### src/rtl/truth_table_sweeper.sv
// -----------------------------------------------------------------------------
// truth_table_sweeper
// Exhaustively walks every input vector of an N_IN-input boolean function that
// is described twice: as a minterm mask (sum of products) and as a maxterm mask
// (product of sums). Both masks are snapshotted on start. Each vector is held
// for STEP cycles while the SoP and PoS values for it are presented. Vectors on
// which the two forms disagree are counted, and the lowest such vector is kept.
//
// Ports
//   clk            rising-edge clock
//   rst            synchronous reset, active high
//   start          begin a sweep (honoured only in IDLE or DONE)
//   min_mask       bit i set -> function is 1 at vector i (SoP form)
//   max_mask       bit i set -> function is 0 at vector i (PoS form)
//   vec            vector currently presented (MSB = first variable)
//   s_sop, s_pos   SoP / PoS value at vec
//   valid          vec, s_sop and s_pos are meaningful
//   busy           sweep in progress
//   done           one-cycle pulse when the sweep completes
//   mismatch_cnt   number of vectors where the two forms disagree
//   err_flag       at least one disagreement in the current/last sweep
//   first_err_idx  lowest disagreeing vector, 0 when err_flag is 0
// -----------------------------------------------------------------------------
module truth_table_sweeper #(
   parameter int N_IN = 4,
   parameter int STEP = 1
) (
   input  logic                   clk,
   input  logic                   rst,
   input  logic                   start,
   input  logic [(1<<N_IN)-1:0]   min_mask,
   input  logic [(1<<N_IN)-1:0]   max_mask,
   output logic [N_IN-1:0]        vec,
   output logic                   s_sop,
   output logic                   s_pos,
   output logic                   valid,
   output logic                   busy,
   output logic                   done,
   output logic [N_IN:0]          mismatch_cnt,
   output logic                   err_flag,
   output logic [N_IN-1:0]        first_err_idx
);

   localparam int NV = 1 << N_IN;
   // A 1-bit hold counter is kept even for STEP=1 so the logic stays uniform.
   localparam int HW = (STEP > 1) ? $clog2(STEP) : 1;

   localparam logic [HW-1:0]   HOLD_LAST = HW'(STEP - 1);
   localparam logic [HW-1:0]   HOLD_ONE  = HW'(1);
   localparam logic [N_IN-1:0] VEC_LAST  = N_IN'(NV - 1);
   localparam logic [N_IN-1:0] VEC_ONE   = N_IN'(1);
   localparam logic [N_IN:0]   CNT_ONE   = (N_IN + 1)'(1);

   typedef enum logic [1:0] {
      IDLE  = 2'd0,
      SWEEP = 2'd1,
      DONE  = 2'd2
   } state_t;

   state_t            state_q, state_d;
   logic [NV-1:0]     min_q, min_d;
   logic [NV-1:0]     max_q, max_d;
   logic [N_IN-1:0]   vec_q, vec_d;
   logic [HW-1:0]     hold_q, hold_d;
   logic              sop_q, sop_d;
   logic              pos_q, pos_d;
   logic              valid_q, valid_d;
   logic              busy_q, busy_d;
   logic              done_q, done_d;
   logic [N_IN:0]     cnt_q, cnt_d;
   logic              err_q, err_d;
   logic [N_IN-1:0]   first_q, first_d;
   logic [N_IN-1:0]   vec_nxt_s;

   // Next-state and next-output computation for the sweep FSM.
   always_comb begin
      state_d   = state_q;
      min_d     = min_q;
      max_d     = max_q;
      vec_d     = vec_q;
      hold_d    = hold_q;
      sop_d     = sop_q;
      pos_d     = pos_q;
      valid_d   = valid_q;
      busy_d    = busy_q;
      done_d    = 1'b0;
      cnt_d     = cnt_q;
      err_d     = err_q;
      first_d   = first_q;
      vec_nxt_s = vec_q + VEC_ONE;

      case (state_q)
         IDLE, DONE: begin
            if (start) begin
               state_d = SWEEP;
               min_d   = min_mask;
               max_d   = max_mask;
               cnt_d   = '0;
               err_d   = 1'b0;
               first_d = '0;
               vec_d   = '0;
               hold_d  = '0;
               // Snapshot is being loaded this edge, so vector 0 is read from the inputs.
               sop_d   = min_mask[0];
               pos_d   = ~max_mask[0];
               valid_d = 1'b1;
               busy_d  = 1'b1;
            end else begin
               state_d = state_q;
            end
         end
         SWEEP: begin
            if (hold_q == HOLD_LAST) begin
               // sop_q/pos_q are aligned with vec_q, so they are compared directly.
               if (sop_q != pos_q) begin
                  cnt_d = cnt_q + CNT_ONE;
                  if (!err_q) begin
                     err_d   = 1'b1;
                     first_d = vec_q;
                  end else begin
                     err_d   = err_q;
                  end
               end else begin
                  cnt_d = cnt_q;
               end
               if (vec_q == VEC_LAST) begin
                  state_d = DONE;
                  hold_d  = '0;
                  sop_d   = 1'b0;
                  pos_d   = 1'b0;
                  valid_d = 1'b0;
                  busy_d  = 1'b0;
                  done_d  = 1'b1;
               end else begin
                  vec_d   = vec_nxt_s;
                  hold_d  = '0;
                  sop_d   = min_q[vec_nxt_s];
                  pos_d   = ~max_q[vec_nxt_s];
               end
            end else begin
               hold_d = hold_q + HOLD_ONE;
            end
         end
         default: begin
            state_d = IDLE;
            valid_d = 1'b0;
            busy_d  = 1'b0;
         end
      endcase
   end

   // State and output registers with synchronous active-high reset.
   always_ff @(posedge clk) begin
      if (rst) begin
         state_q <= IDLE;
         min_q   <= '0;
         max_q   <= '0;
         vec_q   <= '0;
         hold_q  <= '0;
         sop_q   <= 1'b0;
         pos_q   <= 1'b0;
         valid_q <= 1'b0;
         busy_q  <= 1'b0;
         done_q  <= 1'b0;
         cnt_q   <= '0;
         err_q   <= 1'b0;
         first_q <= '0;
      end else begin
         state_q <= state_d;
         min_q   <= min_d;
         max_q   <= max_d;
         vec_q   <= vec_d;
         hold_q  <= hold_d;
         sop_q   <= sop_d;
         pos_q   <= pos_d;
         valid_q <= valid_d;
         busy_q  <= busy_d;
         done_q  <= done_d;
         cnt_q   <= cnt_d;
         err_q   <= err_d;
         first_q <= first_d;
      end
   end

   assign vec           = vec_q;
   assign s_sop         = sop_q;
   assign s_pos         = pos_q;
   assign valid         = valid_q;
   assign busy          = busy_q;
   assign done          = done_q;
   assign mismatch_cnt  = cnt_q;
   assign err_flag      = err_q;
   assign first_err_idx = first_q;

endmodule

### config.mk
export PLATFORM = ihp-sg13g2
export DESIGN_NAME = truth_table_sweeper
export DESIGN_NICKNAME = d
export VERILOG_FILES = /design/src/rtl/truth_table_sweeper.sv
export SDC_FILE = /design/constraint.sdc
export NUM_CORES = 1
export LEC_CHECK = 0
export ABC_AREA = 1
export ABC_CLOCK_PERIOD_IN_PS = 2500
export BUFFER_PORTS_ARGS = -buffer_cell sg13g2_buf_2
export CAP_MARGIN = 10
export CORE_MARGIN = 17
export CORE_UTILIZATION = 59
export CTS_CLUSTER_DIAMETER = 30
export DETAILED_ROUTE_END_ITERATION = 8
export PLACE_DENSITY_LB_ADDON = 0.12
export REMOVE_ABC_BUFFERS = 1
export SLEW_MARGIN = 5
export SYNTH_ARGS = -nofsm -noshare
export SYNTH_HDL_FRONTEND = slang
export SYNTH_SLANG_ARGS = --single-unit
### constraint.sdc
create_clock -name clk -period 2.5 [get_ports clk]
set_input_delay 0.125 -clock clk [delete_from_list [all_inputs] [get_ports clk]]
set_output_delay 0.125 -clock clk [all_outputs]
set_load 0.05 [all_outputs]
==> results of run 1 <==
[layout make-up]
| cell class | count | area (µm²) |
|---|---|---|
| timing repair buffer | 73 | 626 |
| fill | 344 | 1740 |
| multi-input combinational | 182 | 1600 |
| tie | 50 | 363 |
| sequential | 50 | 2450 |
| inverter | 51 | 281 |
| clock buffer | 9 | 131 |
| clock inverter | 6 | 32.7 |
[state kept, by name, indices dropped and copies added (netlist names)]
name           count
mismatch_cnt       5
done               1
busy               1
s_sop              1
state_q            1
err_flag           1
first_err_idx      4
min_q             16
s_pos              1
max_q             15
vec                4
[cells in the mapped netlist (all sizes together)]
cell / count
inv: 51
dfrbpq: 50
nand2: 32
nand4: 1
a21o: 1
o21ai: 44
xor2: 1
nor2: 31
buf: 15
a21oi: 44
nand3: 14
nor4: 1
nand2b: 1
a22oi: 11
tiehi: 1
nor3: 1
[worst max-delay path, stage by stage (launching register included)]
cell and delay (ps):
sg13g2_dfrbpq_1 250, sg13g2_buf_1 160, sg13g2_buf_1 170, sg13g2_inv_1 100
sg13g2_nor2_1 170, sg13g2_nand2_1 80, sg13g2_o21ai_1 50, sg13g2_nor2_1 60
sg13g2_nor2_1 70, sg13g2_a21oi_1 70, sg13g2_nand2_1 40, sg13g2_a21oi_1 50
[power by group through the flow]
stage	clock, mW	combinational [mW]	sequential, mW
floorplan	0	0.0833	1.19
global placement	0	0.156	1.17
detailed placement	0	0.162	1.17
CTS	0.318	0.163	1.16
global route	0.347	0.184	1.16
finish	0.312	0.164	1.16
[cell usage in the layout, fill, tap and decap left out, types with 6 or more instances in the layout]
cell	n
sg13g2_inv_1	55
sg13g2_buf_2	53
sg13g2_dfrbpq_1	50
sg13g2_tiehi	50
sg13g2_o21ai_1	44
sg13g2_a21oi_1	44
sg13g2_nand2_1	30
sg13g2_nor2_1	25
sg13g2_buf_1	20
sg13g2_nand3_1	14
sg13g2_a22oi_1	11
sg13g2_buf_4	9
sg13g2_nor2_2	6
[path summary, 6_finish.rpt]
| path | start | endpoint | slack, ps | depth (start not counted) |
|---|---|---|---|---|
| setup reg to reg | vec[0] | s_pos | 1110 | 11 |
| setup / recovery | vec[0] | s_pos | 1110 | 11 |
| hold reg to reg | max_q[7] | max_q[7] | 300 | 2 |
| hold / removal | min_mask[13] | min_q[13] | 50 | 3 |
[through the flow]
stage               setup slack, ps  total power [mW]  instance area, µm²  hold WS, ps  std cells
detailed placement             1150              1.33                5320          288        406
global route                    997              1.69                5480         33.5        421
CTS                            1140              1.64                5480         44.8        421
floorplan                       739              1.27                4690          178        333
finish                         1110              1.63                5480         52.4        421
global placement               1200              1.33                5320          276        406
[layer usage]
| layer | up-vias | track usage (%) | wire (µm) |
|---|---|---|---|
| Metal2 | 964 | 21.2 | 4520 |
| Metal1 | 1210 | - | - |
| Metal3 | 42 | 12.1 | 3550 |
| Metal5 | - | 0 | 0 |
| Metal4 | 0 | 0 | 220 |
[cell families after synthesis]
kind of cell | count (synthesis) | synth area share [%]
AND/OR/NAND/NOR | 81 | 14.5
buffers and inverters | 66 | 9.70
XOR/XNOR | 1 | 0.323
other | 1 | 0.162
flip-flops | 50 | 54.6
AO/OA/AOI/OAI | 100 | 20.7
==> results_tabular.tex, run 1 <==
\begin{tabular}{lr}
\hline
Metric & Value \\
\hline
\multicolumn{2}{l}{\textbf{Setup path}} \\
Kind of end point of the critical path & flop \\
Maximum fanout along the worst path & 7 \\
Startpoint types & flop \\
Kind of critical path & flop to flop \\
Arrival time at the worst endpoint & 1510 ps \\
Endpoint required time on the critical path & 2620 ps \\
\multicolumn{2}{l}{\textbf{Pwr}} \\
Share of power burned in the clock network & 19.1\% \\
Sw frac & 18.5\% \\
Total power divided by cell area & 298 mW/mm² \\
Internal cell power & 1.33 mW \\
Max rail drop VDD & 2740 µV \\
Relative contribution of sequential cells to total power & 70.9\% \\
Share of total power in combinational logic & 10.0\% \\
Leakage power of the design & 136 nW \\
Total net switching power & 0.303 mW \\
\multicolumn{2}{l}{\textbf{Routing}} \\
Via-per-instance ratio & 5.26 \\
DRC Markers & 0 \\
Count of antenna-violating nets left after detailed routing & 0 \\
Average wire per standard cell & 19.7 µm \\
Routed vias & 2216 \\
Router iterations before antenna repair & 4 \\
Total Wirelength & 8290 µm \\
Violation count after the first detailed-route iteration & 160 \\
\multicolumn{2}{l}{\textbf{Synthesis}} \\
Count of different cell masters after synthesis & 22 \\
Cell taking the most area after synthesis & sg13g2\_dfrbpq\_1 \\
Sequential area share after synthesis & 54.6\% \\
Post-synthesis average cell area & 15.0 µm² \\
Flops \& latches, synth & 50 \\
Main area contributors after synthesis & sg13g2\_dfrbpq\_1, sg13g2\_a21oi\_1, sg13g2\_o21ai\_1 \\
Summed instance area of the synthesized netlist & 0.00449 mm² \\
Share of Yosys cell area claimed by the top area cell type & 54.6\% \\
Warning count from the yosys run & 1 \\
Cells after synthesis & 299 \\
\multicolumn{2}{l}{\textbf{Global route}} \\
Initial antenna violation count & 0 \\
Maximum number of pins on one net before global-route repair & 9 \\
Total global routing track utilization & 8.05\% \\
Via count of the first global-routing pass & 2226 \\
Global-route wire length before repair & 13200 µm \\
Overflow left after global routing & 0 \\
\multicolumn{2}{l}{\textbf{Clock network}} \\
\# Post-CTS Setup Buffers & 0 \\
Clock transition at the register clock pins on the worst setup and hold paths after CTS & 50 ps \\
Insertion delay of the later-clocked pin in the worst-skew pair & 230 ps \\
Cts-stage hold buffer count & 0 \\
Clock net sink count & 50 \\
TritonCTS Buffers & 9 \\
Maximum level of the CTS H-tree & 3 \\
TritonCTS clock tree & built \\
Worst-case clock buffer depth & 2 \\
Post-cts sizing count & 0 \\
Root cell of the clock tree & sg13g2\_buf\_4 \\
\multicolumn{2}{l}{\textbf{STA}} \\
Final-report setup violation count & 0 \\
Worst slew margin & 90.9\% \\
Fraction of the cycle the final worst path needs & 55.7\% \\
Post-Route Skew & 2.63 ps \\
Max-fanout violation count & 0 \\
Highest Clock Rate & 0.718 GHz \\
Post-Route Setup TNS & 0 ps \\
Transition time of the tightest slew-check pin & 229 ps \\
Endpoints failing hold & 0 \\
Unrepaired setup endpoints after global routing & no \\
Pins over their slew limit & 0 \\
Final critical path time including I/O delays and setup & 1390 ps \\
\multicolumn{2}{l}{\textbf{Floorplanning}} \\
Initial standard-cell utilization of the core & 62.2\% \\
Tap Cells & 0 \\
Core outline area & 0.00722 mm² \\
Die Span Y & 121 µm \\
I/O pin total & 54 \\
Die Wd & 121 µm \\
Full die area & 0.0147 mm² \\
FP Rows & 22 \\
\multicolumn{2}{l}{\textbf{Worst hold path}} \\
Type of the most critical hold path & input pin to flop \\
\multicolumn{2}{l}{\textbf{Placement}} \\
Gp weighted congestion & 0.488 \\
Port Buffers & 53 \\
Estimated wirelength of the detail-placed design & 6750 µm \\
\multicolumn{2}{l}{\textbf{Final layout}} \\
Share of layout cells above drive strength 1 & 17.1\% \\
Final antenna diode count & 0 \\
Relative area change from synthesis to final layout & 22.1\% \\
Core utilization of the finished layout & 75.9\% \\
Net count reported at finish & 452 \\
\multicolumn{2}{l}{\textbf{Status}} \\
Status & completed \\
\multicolumn{2}{l}{\textbf{Flow run}} \\
Reported max-cap violation count & 0 \\
\hline
\end{tabular}
Power figures use the tool's default switching activity.
==> inputs of run 2 (changes only) <==
--- a/config.mk
+++ b/config.mk
@@ -6,11 +6,12 @@
 export NUM_CORES = 1
 export LEC_CHECK = 0
 export ABC_AREA = 1
-export ABC_CLOCK_PERIOD_IN_PS = 2500
+export ABC_CLOCK_PERIOD_IN_PS = 1430
 export BUFFER_PORTS_ARGS = -buffer_cell sg13g2_buf_2
 export CAP_MARGIN = 10
+export CORE_ASPECT_RATIO = 0.5
 export CORE_MARGIN = 17
-export CORE_UTILIZATION = 59
+export CORE_UTILIZATION = 55
 export CTS_CLUSTER_DIAMETER = 30
 export DETAILED_ROUTE_END_ITERATION = 8
 export PLACE_DENSITY_LB_ADDON = 0.12
==> constraint.sdc (replaced) <==
create_clock -name clk -period 1.43 [get_ports clk]
set_input_delay 0.0715 -clock clk [delete_from_list [all_inputs] [get_ports clk]]
set_output_delay 0.0715 -clock clk [all_outputs]
set_load 0.05 [all_outputs]
==> run 2 against run 1 <==
  * Maximum frequency rose by 15%
  * Critical endpoint unchanged
  * Clock power grew 74%
  * Largest cell class unchanged
  * Critical path depth down 1
  * Sequential cell count did not move
  * Die area is 7.7% higher
  * Worst hold slack got worse by 32 ps
  * Sequential power is 75% higher
  * First-iteration DRC count up 22%
==> results_tabular.tex, run 2 (synthesis results as in run 1) <==
\begin{tabular}{lr}
\hline
Metric & Value \\
\hline
\multicolumn{2}{l}{\textbf{Routing}} \\
Routed vias & 2301 (was 2216) \\
Router iterations before antenna repair & 4 (unchanged) \\
DRC Markers & 0 (unchanged) \\
Via-per-instance ratio & 5.17 (was 5.26) \\
Violation count after the first detailed-route iteration & 195 (was 160) \\
Count of antenna-violating nets left after detailed routing & 0 (unchanged) \\
Average wire per standard cell & 20.3 µm (was 19.7 µm) \\
Total Wirelength & 9060 µm (was 8290 µm) \\
\multicolumn{2}{l}{\textbf{STA}} \\
Pins over their slew limit & 0 (unchanged) \\
Final critical path time including I/O delays and setup & 1210 ps (was 1390 ps) \\
Fraction of the cycle the final worst path needs & 84.3\% (was 55.7\%) \\
Post-Route Skew & 4.05 ps (was 2.63 ps) \\
Endpoints failing hold & 0 (unchanged) \\
Max-fanout violation count & 0 (unchanged) \\
Worst slew margin & 92.1\% (was 90.9\%) \\
Highest Clock Rate & 0.829 GHz (was 0.718 GHz) \\
Transition time of the tightest slew-check pin & 199 ps (was 229 ps) \\
Unrepaired setup endpoints after global routing & no (unchanged) \\
Final-report setup violation count & 0 (unchanged) \\
\multicolumn{2}{l}{\textbf{Placement}} \\
Estimated wirelength of the detail-placed design & 6960 µm (was 6750 µm) \\
Port Buffers & 53 (unchanged) \\
Gp weighted congestion & 0.505 (was 0.488) \\
\multicolumn{2}{l}{\textbf{Flow run}} \\
Reported max-cap violation count & 0 (unchanged) \\
\multicolumn{2}{l}{\textbf{Setup path}} \\
Arrival time at the worst endpoint & 1320 ps (was 1510 ps) \\
R2r setup slk & 220 ps (was 1110 ps) \\
Kind of critical path & flop to flop (unchanged) \\
Startpoint types & flop (unchanged) \\
Kind of end point of the critical path & flop (unchanged) \\
Maximum fanout along the worst path & 8 (was 7) \\
Endpoint required time on the critical path & 1550 ps (was 2620 ps) \\
\multicolumn{2}{l}{\textbf{Final layout}} \\
Net count reported at finish & 476 (was 452) \\
Leading cell types in the layout, fill and taps excluded & sg13g2\_buf\_2, sg13g2\_inv\_1, sg13g2\_dfrbpq\_1, sg13g2\_tiehi (was sg13g2\_inv\_1, sg13g2\_buf\_2, sg13g2\_dfrbpq\_1, sg13g2\_tiehi) \\
Core utilization of the finished layout & 76.3\% (was 75.9\%) \\
Share of layout cells above drive strength 1 & 17.1\% (about the same) \\
Sequential cell area in the final layout & 0.00245 mm² (unchanged) \\
Final antenna diode count & 0 (unchanged) \\
Most common cell after layout, fill and taps aside & sg13g2\_buf\_2 (was sg13g2\_inv\_1) \\
Relative area change from synthesis to final layout & 30.7\% (was 22.1\%) \\
Total of fill cells in the finished design & 348 (was 344) \\
Multi-input logic area & 0.00160 mm² (unchanged) \\
Top register by number of flip-flops & min\_q (unchanged) \\
Largest register FFs & 16 (unchanged) \\
\multicolumn{2}{l}{\textbf{Global route}} \\
Overflow left after global routing & 0 (unchanged) \\
Total global routing track utilization & 8.15\% (was 8.05\%) \\
Via count of the first global-routing pass & 2363 (was 2226) \\
Initial antenna violation count & 0 (unchanged) \\
Global-route wire length before repair & 14700 µm (was 13200 µm) \\
Maximum number of pins on one net before global-route repair & 9 (unchanged) \\
\multicolumn{2}{l}{\textbf{Clock network}} \\
TritonCTS clock tree & built (unchanged) \\
Root cell of the clock tree & sg13g2\_buf\_4 (unchanged) \\
TritonCTS Buffers & 9 (unchanged) \\
Worst-case clock buffer depth & 2 (unchanged) \\
Insertion delay of the later-clocked pin in the worst-skew pair & 230 ps (about the same) \\
Maximum level of the CTS H-tree & 3 (unchanged) \\
Clock transition at the register clock pins on the worst setup and hold paths after CTS & 50 ps (about the same) \\
Clock net sink count & 50 (unchanged) \\
\multicolumn{2}{l}{\textbf{Floorplanning}} \\
Die Span Y & 97.9 µm (was 121 µm) \\
Die Wd & 162 µm (was 121 µm) \\
Core outline area & 0.00769 mm² (was 0.00722 mm²) \\
Full die area & 0.0158 mm² (was 0.0147 mm²) \\
I/O pin total & 54 (unchanged) \\
Initial standard-cell utilization of the core & 58.4\% (was 62.2\%) \\
FP Rows & 16 (was 22) \\
Tap Cells & 0 (unchanged) \\
\multicolumn{2}{l}{\textbf{Status}} \\
Status & completed (unchanged) \\
\multicolumn{2}{l}{\textbf{Pwr}} \\
Leakage power of the design & 146 nW (was 136 nW) \\
Max rail drop VDD & 7920 µV (was 2740 µV) \\
Pwr Total & 2.90 mW (was 1.63 mW) \\
Total power divided by cell area & 493 mW/mm² (was 298 mW/mm²) \\
\multicolumn{2}{l}{\textbf{Worst hold path}} \\
Type of the most critical hold path & input pin to flop (unchanged) \\
\hline
\end{tabular}
## run 2: cell types whose count changed in the layout (fill, tap and decap cells not counted), sizes merged
cell	delta
buf	+1
dlygate4sd3	+23
## run 2: cell type report
class	instances	area share [%]
multi-input combinational	182	27.2
tie	50	6.18
clock inverter	6	0.556
clock buffer	9	2.22
timing repair buffer	97	17.3
inverter	51	4.79
sequential	50	41.7
## run 2: where the power goes
part	switching [mW]	internal (mW)
clock	0.297	0.244
combinational	0.198	0.131
sequential	0.0374	1.99
## run 2: worst max-delay path, cell delays in order, from the launching register on
cell and delay, ps:
sg13g2_dfrbpq_1 230, sg13g2_buf_1 180, sg13g2_inv_1 110, sg13g2_nor2_1 150, sg13g2_nand2_1 80, sg13g2_o21ai_1 50, sg13g2_nor2_1 60, sg13g2_nor2_1 60
sg13g2_a21oi_1 70, sg13g2_nand2_1 40, sg13g2_a21oi_1 50
## run 2: metal layers
metal	up-vias	GRT usage [%]	routed length [µm]
Metal1	1254	-	-
Metal5	-	0	0
Metal4	0	0	124
Metal2	1010	20.2	4920
Metal3	37	13.3	4010
## run 2: worst paths after layout
| path | to | depth (start not counted) | from |
|---|---|---|---|
| worst max-delay path | s_pos | 10 | vec[0] |
| worst min-delay path | min_q[5] | 3 | min_mask[5] |
| worst max register to register | s_pos | 10 | vec[0] |
| worst min register to register | max_q[7] | 2 | max_q[7] |
## run 2: timing repair
| action | CTS | global route |
|---|---|---|
| hold buffers | 19 | 4 |
| endpoints found under the setup margin | 0 | 1 |
| setup buffers | 0 | 0 |
| endpoints found under the hold margin | 21 | 4 |
| gates resized for setup | 0 | 1 |
## run 2: through the flow
stage          hold slack [ps]  setup TNS (ps)  std cells  setup WS (ps)  instance area, µm²
6_report                  20.4               0        445            224                5870
4_1_cts                   1.22               0        441            191                5800
3_5_place_dp               238               0        407            212                5330
3_3_place_gp               235               0        407            286                5330
5_1_grt                   1.54               0        445           63.7                5870
2_1_floorplan              124           -4980        333           -331                4690
==> inputs of run 3 (changes only) <==
--- a/config.mk
+++ b/config.mk
@@ -6,12 +6,12 @@
 export NUM_CORES = 1
 export LEC_CHECK = 0
 export ABC_AREA = 1
-export ABC_CLOCK_PERIOD_IN_PS = 1430
+export ABC_CLOCK_PERIOD_IN_PS = 1000
 export BUFFER_PORTS_ARGS = -buffer_cell sg13g2_buf_2
 export CAP_MARGIN = 10
 export CORE_ASPECT_RATIO = 0.5
 export CORE_MARGIN = 17
-export CORE_UTILIZATION = 55
+export CORE_UTILIZATION = 49
 export CTS_CLUSTER_DIAMETER = 30
 export DETAILED_ROUTE_END_ITERATION = 8
 export PLACE_DENSITY_LB_ADDON = 0.12
==> constraint.sdc (replaced) <==
create_clock -name clk -period 1 [get_ports clk]
set_input_delay 0.05 -clock clk [delete_from_list [all_inputs] [get_ports clk]]
set_output_delay 0.05 -clock clk [all_outputs]
set_load 0.05 [all_outputs]
==> run 3 against run 2 <==
  * The run now ends with setup timing unresolved
  * Worst hold slack gained 1.2 ps
  * Sequential power grew 43%
  * Clock skew is essentially flat
  * Combinational power grew 65%
  * Die area grew 8.8%
  * Count of clock-buffer cells in the layout is the same
  * Sequential share of layout area shrank 3.1 points
  * Global-route usage shrank 0.48 points
  * First-iteration DRC count shrank 32%
  * Via count grew 6.0%
==> results_tabular.tex, run 3 (synthesis results as in run 1) <==
\begin{tabular}{lr}
\hline
Metric & Value \\
\hline
\multicolumn{2}{l}{\textbf{Clock network}} \\
Worst-case clock buffer depth & 2 (unchanged) \\
Clock transition at the register clock pins on the worst setup and hold paths after CTS & 50 ps (about the same) \\
TritonCTS Buffers & 9 (unchanged) \\
Maximum level of the CTS H-tree & 3 (unchanged) \\
TritonCTS clock tree & built (unchanged) \\
Insertion delay of the later-clocked pin in the worst-skew pair & 230 ps (about the same) \\
Root cell of the clock tree & sg13g2\_buf\_4 (unchanged) \\
Clock net sink count & 50 (unchanged) \\
\multicolumn{2}{l}{\textbf{STA}} \\
Max-fanout violation count & 0 (unchanged) \\
Worst slew margin & 92.4\% (was 92.1\%) \\
Post-Route Setup TNS & -14.1 ps (was 0 ps) \\
Pins over their slew limit & 0 (unchanged) \\
Unrepaired setup endpoints after global routing & yes (was no) \\
Transition time of the tightest slew-check pin & 191 ps (was 199 ps) \\
Highest Clock Rate & 0.991 GHz (was 0.829 GHz) \\
Post-Route Skew & 4.23 ps (was 4.05 ps) \\
Final critical path time including I/O delays and setup & 1010 ps (was 1210 ps) \\
Final-report setup violation count & 2 (was 0) \\
Fraction of the cycle the final worst path needs & 101\% (was 84.3\%) \\
Post-route worst setup slack & -9.50 ps (was 224 ps) \\
Endpoints failing hold & 0 (unchanged) \\
Hold\_ws & 21.6 ps (was 20.4 ps) \\
\multicolumn{2}{l}{\textbf{Floorplanning}} \\
Die Span Y & 102 µm (was 97.9 µm) \\
Initial standard-cell utilization of the core & 51.8\% (was 58.4\%) \\
Full die area & 0.0172 mm² (was 0.0158 mm²) \\
I/O pin total & 54 (unchanged) \\
Core outline area & 0.00867 mm² (was 0.00769 mm²) \\
FP Rows & 17 (was 16) \\
Tap Cells & 0 (unchanged) \\
Die Wd & 169 µm (was 162 µm) \\
\multicolumn{2}{l}{\textbf{Global route}} \\
Via count of the first global-routing pass & 2499 (was 2363) \\
Initial antenna violation count & 0 (unchanged) \\
Maximum number of pins on one net before global-route repair & 9 (unchanged) \\
Overflow left after global routing & 0 (unchanged) \\
Total global routing track utilization & 7.67\% (was 8.15\%) \\
Global-route wire length before repair & 15300 µm (was 14700 µm) \\
\multicolumn{2}{l}{\textbf{Status}} \\
Violations in the final reports & setup timing \\
Status & complete, but fails checks (was completed) \\
\multicolumn{2}{l}{\textbf{Setup path}} \\
CP bufs+invs & 1 (was 2) \\
Kind of end point of the critical path & flop (unchanged) \\
Worst reg2reg path depth & 8 (was 10) \\
Slowest cell delay on critical path & 240 ps (was 230 ps) \\
Maximum fanout along the worst path & 8 (unchanged) \\
Most used cell, CP & sg13g2\_nand2\_1 (was sg13g2\_nor2\_1) \\
Delay-heaviest family, CP & simple AND/OR/NAND/NOR gates (unchanged) \\
Kind of critical path & flop to flop (unchanged) \\
Logic depth of the worst path, buffers included & 8 (was 10) \\
Endpoint required time on the critical path & 1120 ps (was 1550 ps) \\
Startpoint types & flop (unchanged) \\
Cells traversed along the worst timing path & nor2\_2, buf\_1, a22oi\_1, nand2\_1, nand2\_1, nand2\_1, nand3\_1, a21oi\_1 (was buf\_1, inv\_1, nor2\_1, nand2\_1, o21ai\_1, nor2\_1, nor2\_1, a21oi\_1, nand2\_1, a21oi\_1) \\
Cell with the largest stage delay on the worst path & sg13g2\_dfrbpq\_2 (was sg13g2\_dfrbpq\_1) \\
Arrival time at the worst endpoint & 1130 ps (was 1320 ps) \\
\multicolumn{2}{l}{\textbf{Pwr}} \\
Max rail drop VDD & 10100 µV (was 7920 µV) \\
Leakage power of the design & 182 nW (was 146 nW) \\
Internal cell power & 3.44 mW (was 2.36 mW) \\
Share of total power in combinational logic & 12.8\% (was 11.3\%) \\
Share of power burned in the clock network & 18.9\% (was 18.7\%) \\
Total net switching power & 0.807 mW (was 0.532 mW) \\
Sw frac & 19.0\% (was 18.4\%) \\
Relative contribution of sequential cells to total power & 68.4\% (was 70.0\%) \\
Total power divided by cell area & 667 mW/mm² (was 493 mW/mm²) \\
\multicolumn{2}{l}{\textbf{Final layout}} \\
Post-route non-filler standard cell count & 493 (was 445) \\
Top register by number of flip-flops & min\_q (unchanged) \\
Relative area change from synthesis to final layout & 41.9\% (was 30.7\%) \\
Net count reported at finish & 524 (was 476) \\
Largest register FFs & 16 (unchanged) \\
Leading cell types in the layout, fill and taps excluded & sg13g2\_buf\_2, sg13g2\_inv\_1, sg13g2\_tiehi (was sg13g2\_buf\_2, sg13g2\_inv\_1, sg13g2\_dfrbpq\_1, sg13g2\_tiehi) \\
Core utilization of the finished layout & 73.5\% (was 76.3\%) \\
Share of layout cells above drive strength 1 & 20.3\% (was 17.1\%) \\
Final antenna diode count & 0 (unchanged) \\
Most common cell after layout, fill and taps aside & sg13g2\_buf\_2 (unchanged) \\
\multicolumn{2}{l}{\textbf{Routing}} \\
Violation count after the first detailed-route iteration & 132 (was 195) \\
Total Wirelength & 9510 µm (was 9060 µm) \\
Router iterations before antenna repair & 4 (unchanged) \\
DRC Markers & 0 (unchanged) \\
Metal3 wire len & 4360 µm (was 4010 µm) \\
Wire length on Metal2 & 4980 µm (was 4920 µm) \\
Via-per-instance ratio & 4.95 (was 5.17) \\
Detail Route Metal4 WL & 171 µm (was 124 µm) \\
Routed vias & 2439 (was 2301) \\
Count of antenna-violating nets left after detailed routing & 0 (unchanged) \\
Average wire per standard cell & 19.3 µm (was 20.3 µm) \\
\multicolumn{2}{l}{\textbf{Worst hold path}} \\
Type of the most critical hold path & input pin to flop (unchanged) \\
Worst hold stages & 3 (unchanged) \\
\multicolumn{2}{l}{\textbf{Placement}} \\
Port Buffers & 53 (unchanged) \\
Estimated wirelength of the detail-placed design & 6970 µm (was 6960 µm) \\
Placed Instances & 434 (was 407) \\
Gp weighted congestion & 0.488 (was 0.505) \\
\multicolumn{2}{l}{\textbf{Flow run}} \\
Reported max-cap violation count & 0 (unchanged) \\
\hline
\end{tabular}
run 3: path summary, 6_finish.rpt:
check	start	to	slack, ps
hold reg to reg	mismatch_cnt[4]	mismatch_cnt[4]	300
setup reg to reg	vec[0]	s_sop	-9
setup / recovery	vec[0]	s_sop	-9
hold / removal	max_mask[6]	max_q[6]	20
run 3: what timing repair did:
| item | 4_1_cts | 5_1_grt |
|---|---|---|
| hold buffers | 27 | 2 |
| setup buffers | 5 | 10 |
| endpoints found under the hold margin | 29 | 2 |
| pin swaps | 3 | 8 |
| setup endpoints to repair | 7 | 23 |
| resized for setup | 3 | 13 |
run 3: power groups by stage:
stage,sequential [mW],clock (mW),combinational [mW]
after floorplan,2.96,0,0.208
after global placement,2.93,0,0.430
after detailed placement,2.94,0,0.437
after CTS,2.90,0.837,0.506
after global routing,2.91,0.920,0.601
final,2.90,0.801,0.542
run 3: metrics by stage:
step,power (mW),worst slack [ps],cell area (µm²)
2_1_floorplan,3.17,-761,4690
3_3_place_gp,3.36,-46.7,5580
3_5_place_dp,3.37,-82.4,5580
4_1_cts,4.24,-0.298,6230
5_1_grt,4.43,-104,6370
6_report,4.25,-9.50,6370
run 3: cell type report:
cell class / count / area, µm²
Tie cell: 50 / 363
Fill cell: 411 / 2300
Multi-Input combinational cell: 182 / 1620
Clock buffer: 9 / 131
Sequential cell: 50 / 2460
Timing Repair Buffer: 145 / 1480
Inverter: 51 / 285
Clock inverter: 6 / 32.7
run 3: metal layers:
layer / GRT usage, % / part of all wire, % / vias to the layer above
Metal1: - / - / 1347
Metal2: 17.6 / 52 / 1058
Metal3: 13.4 / 46 / 34
Metal4: 0.0788 / 1.8 / 0
Metal5: 0 / 0 / -
run 3: tightest hold or removal path: stages:
cell and delay [ps]:
sg13g2_buf_2 60, sg13g2_o21ai_1 90, sg13g2_a21oi_1 30
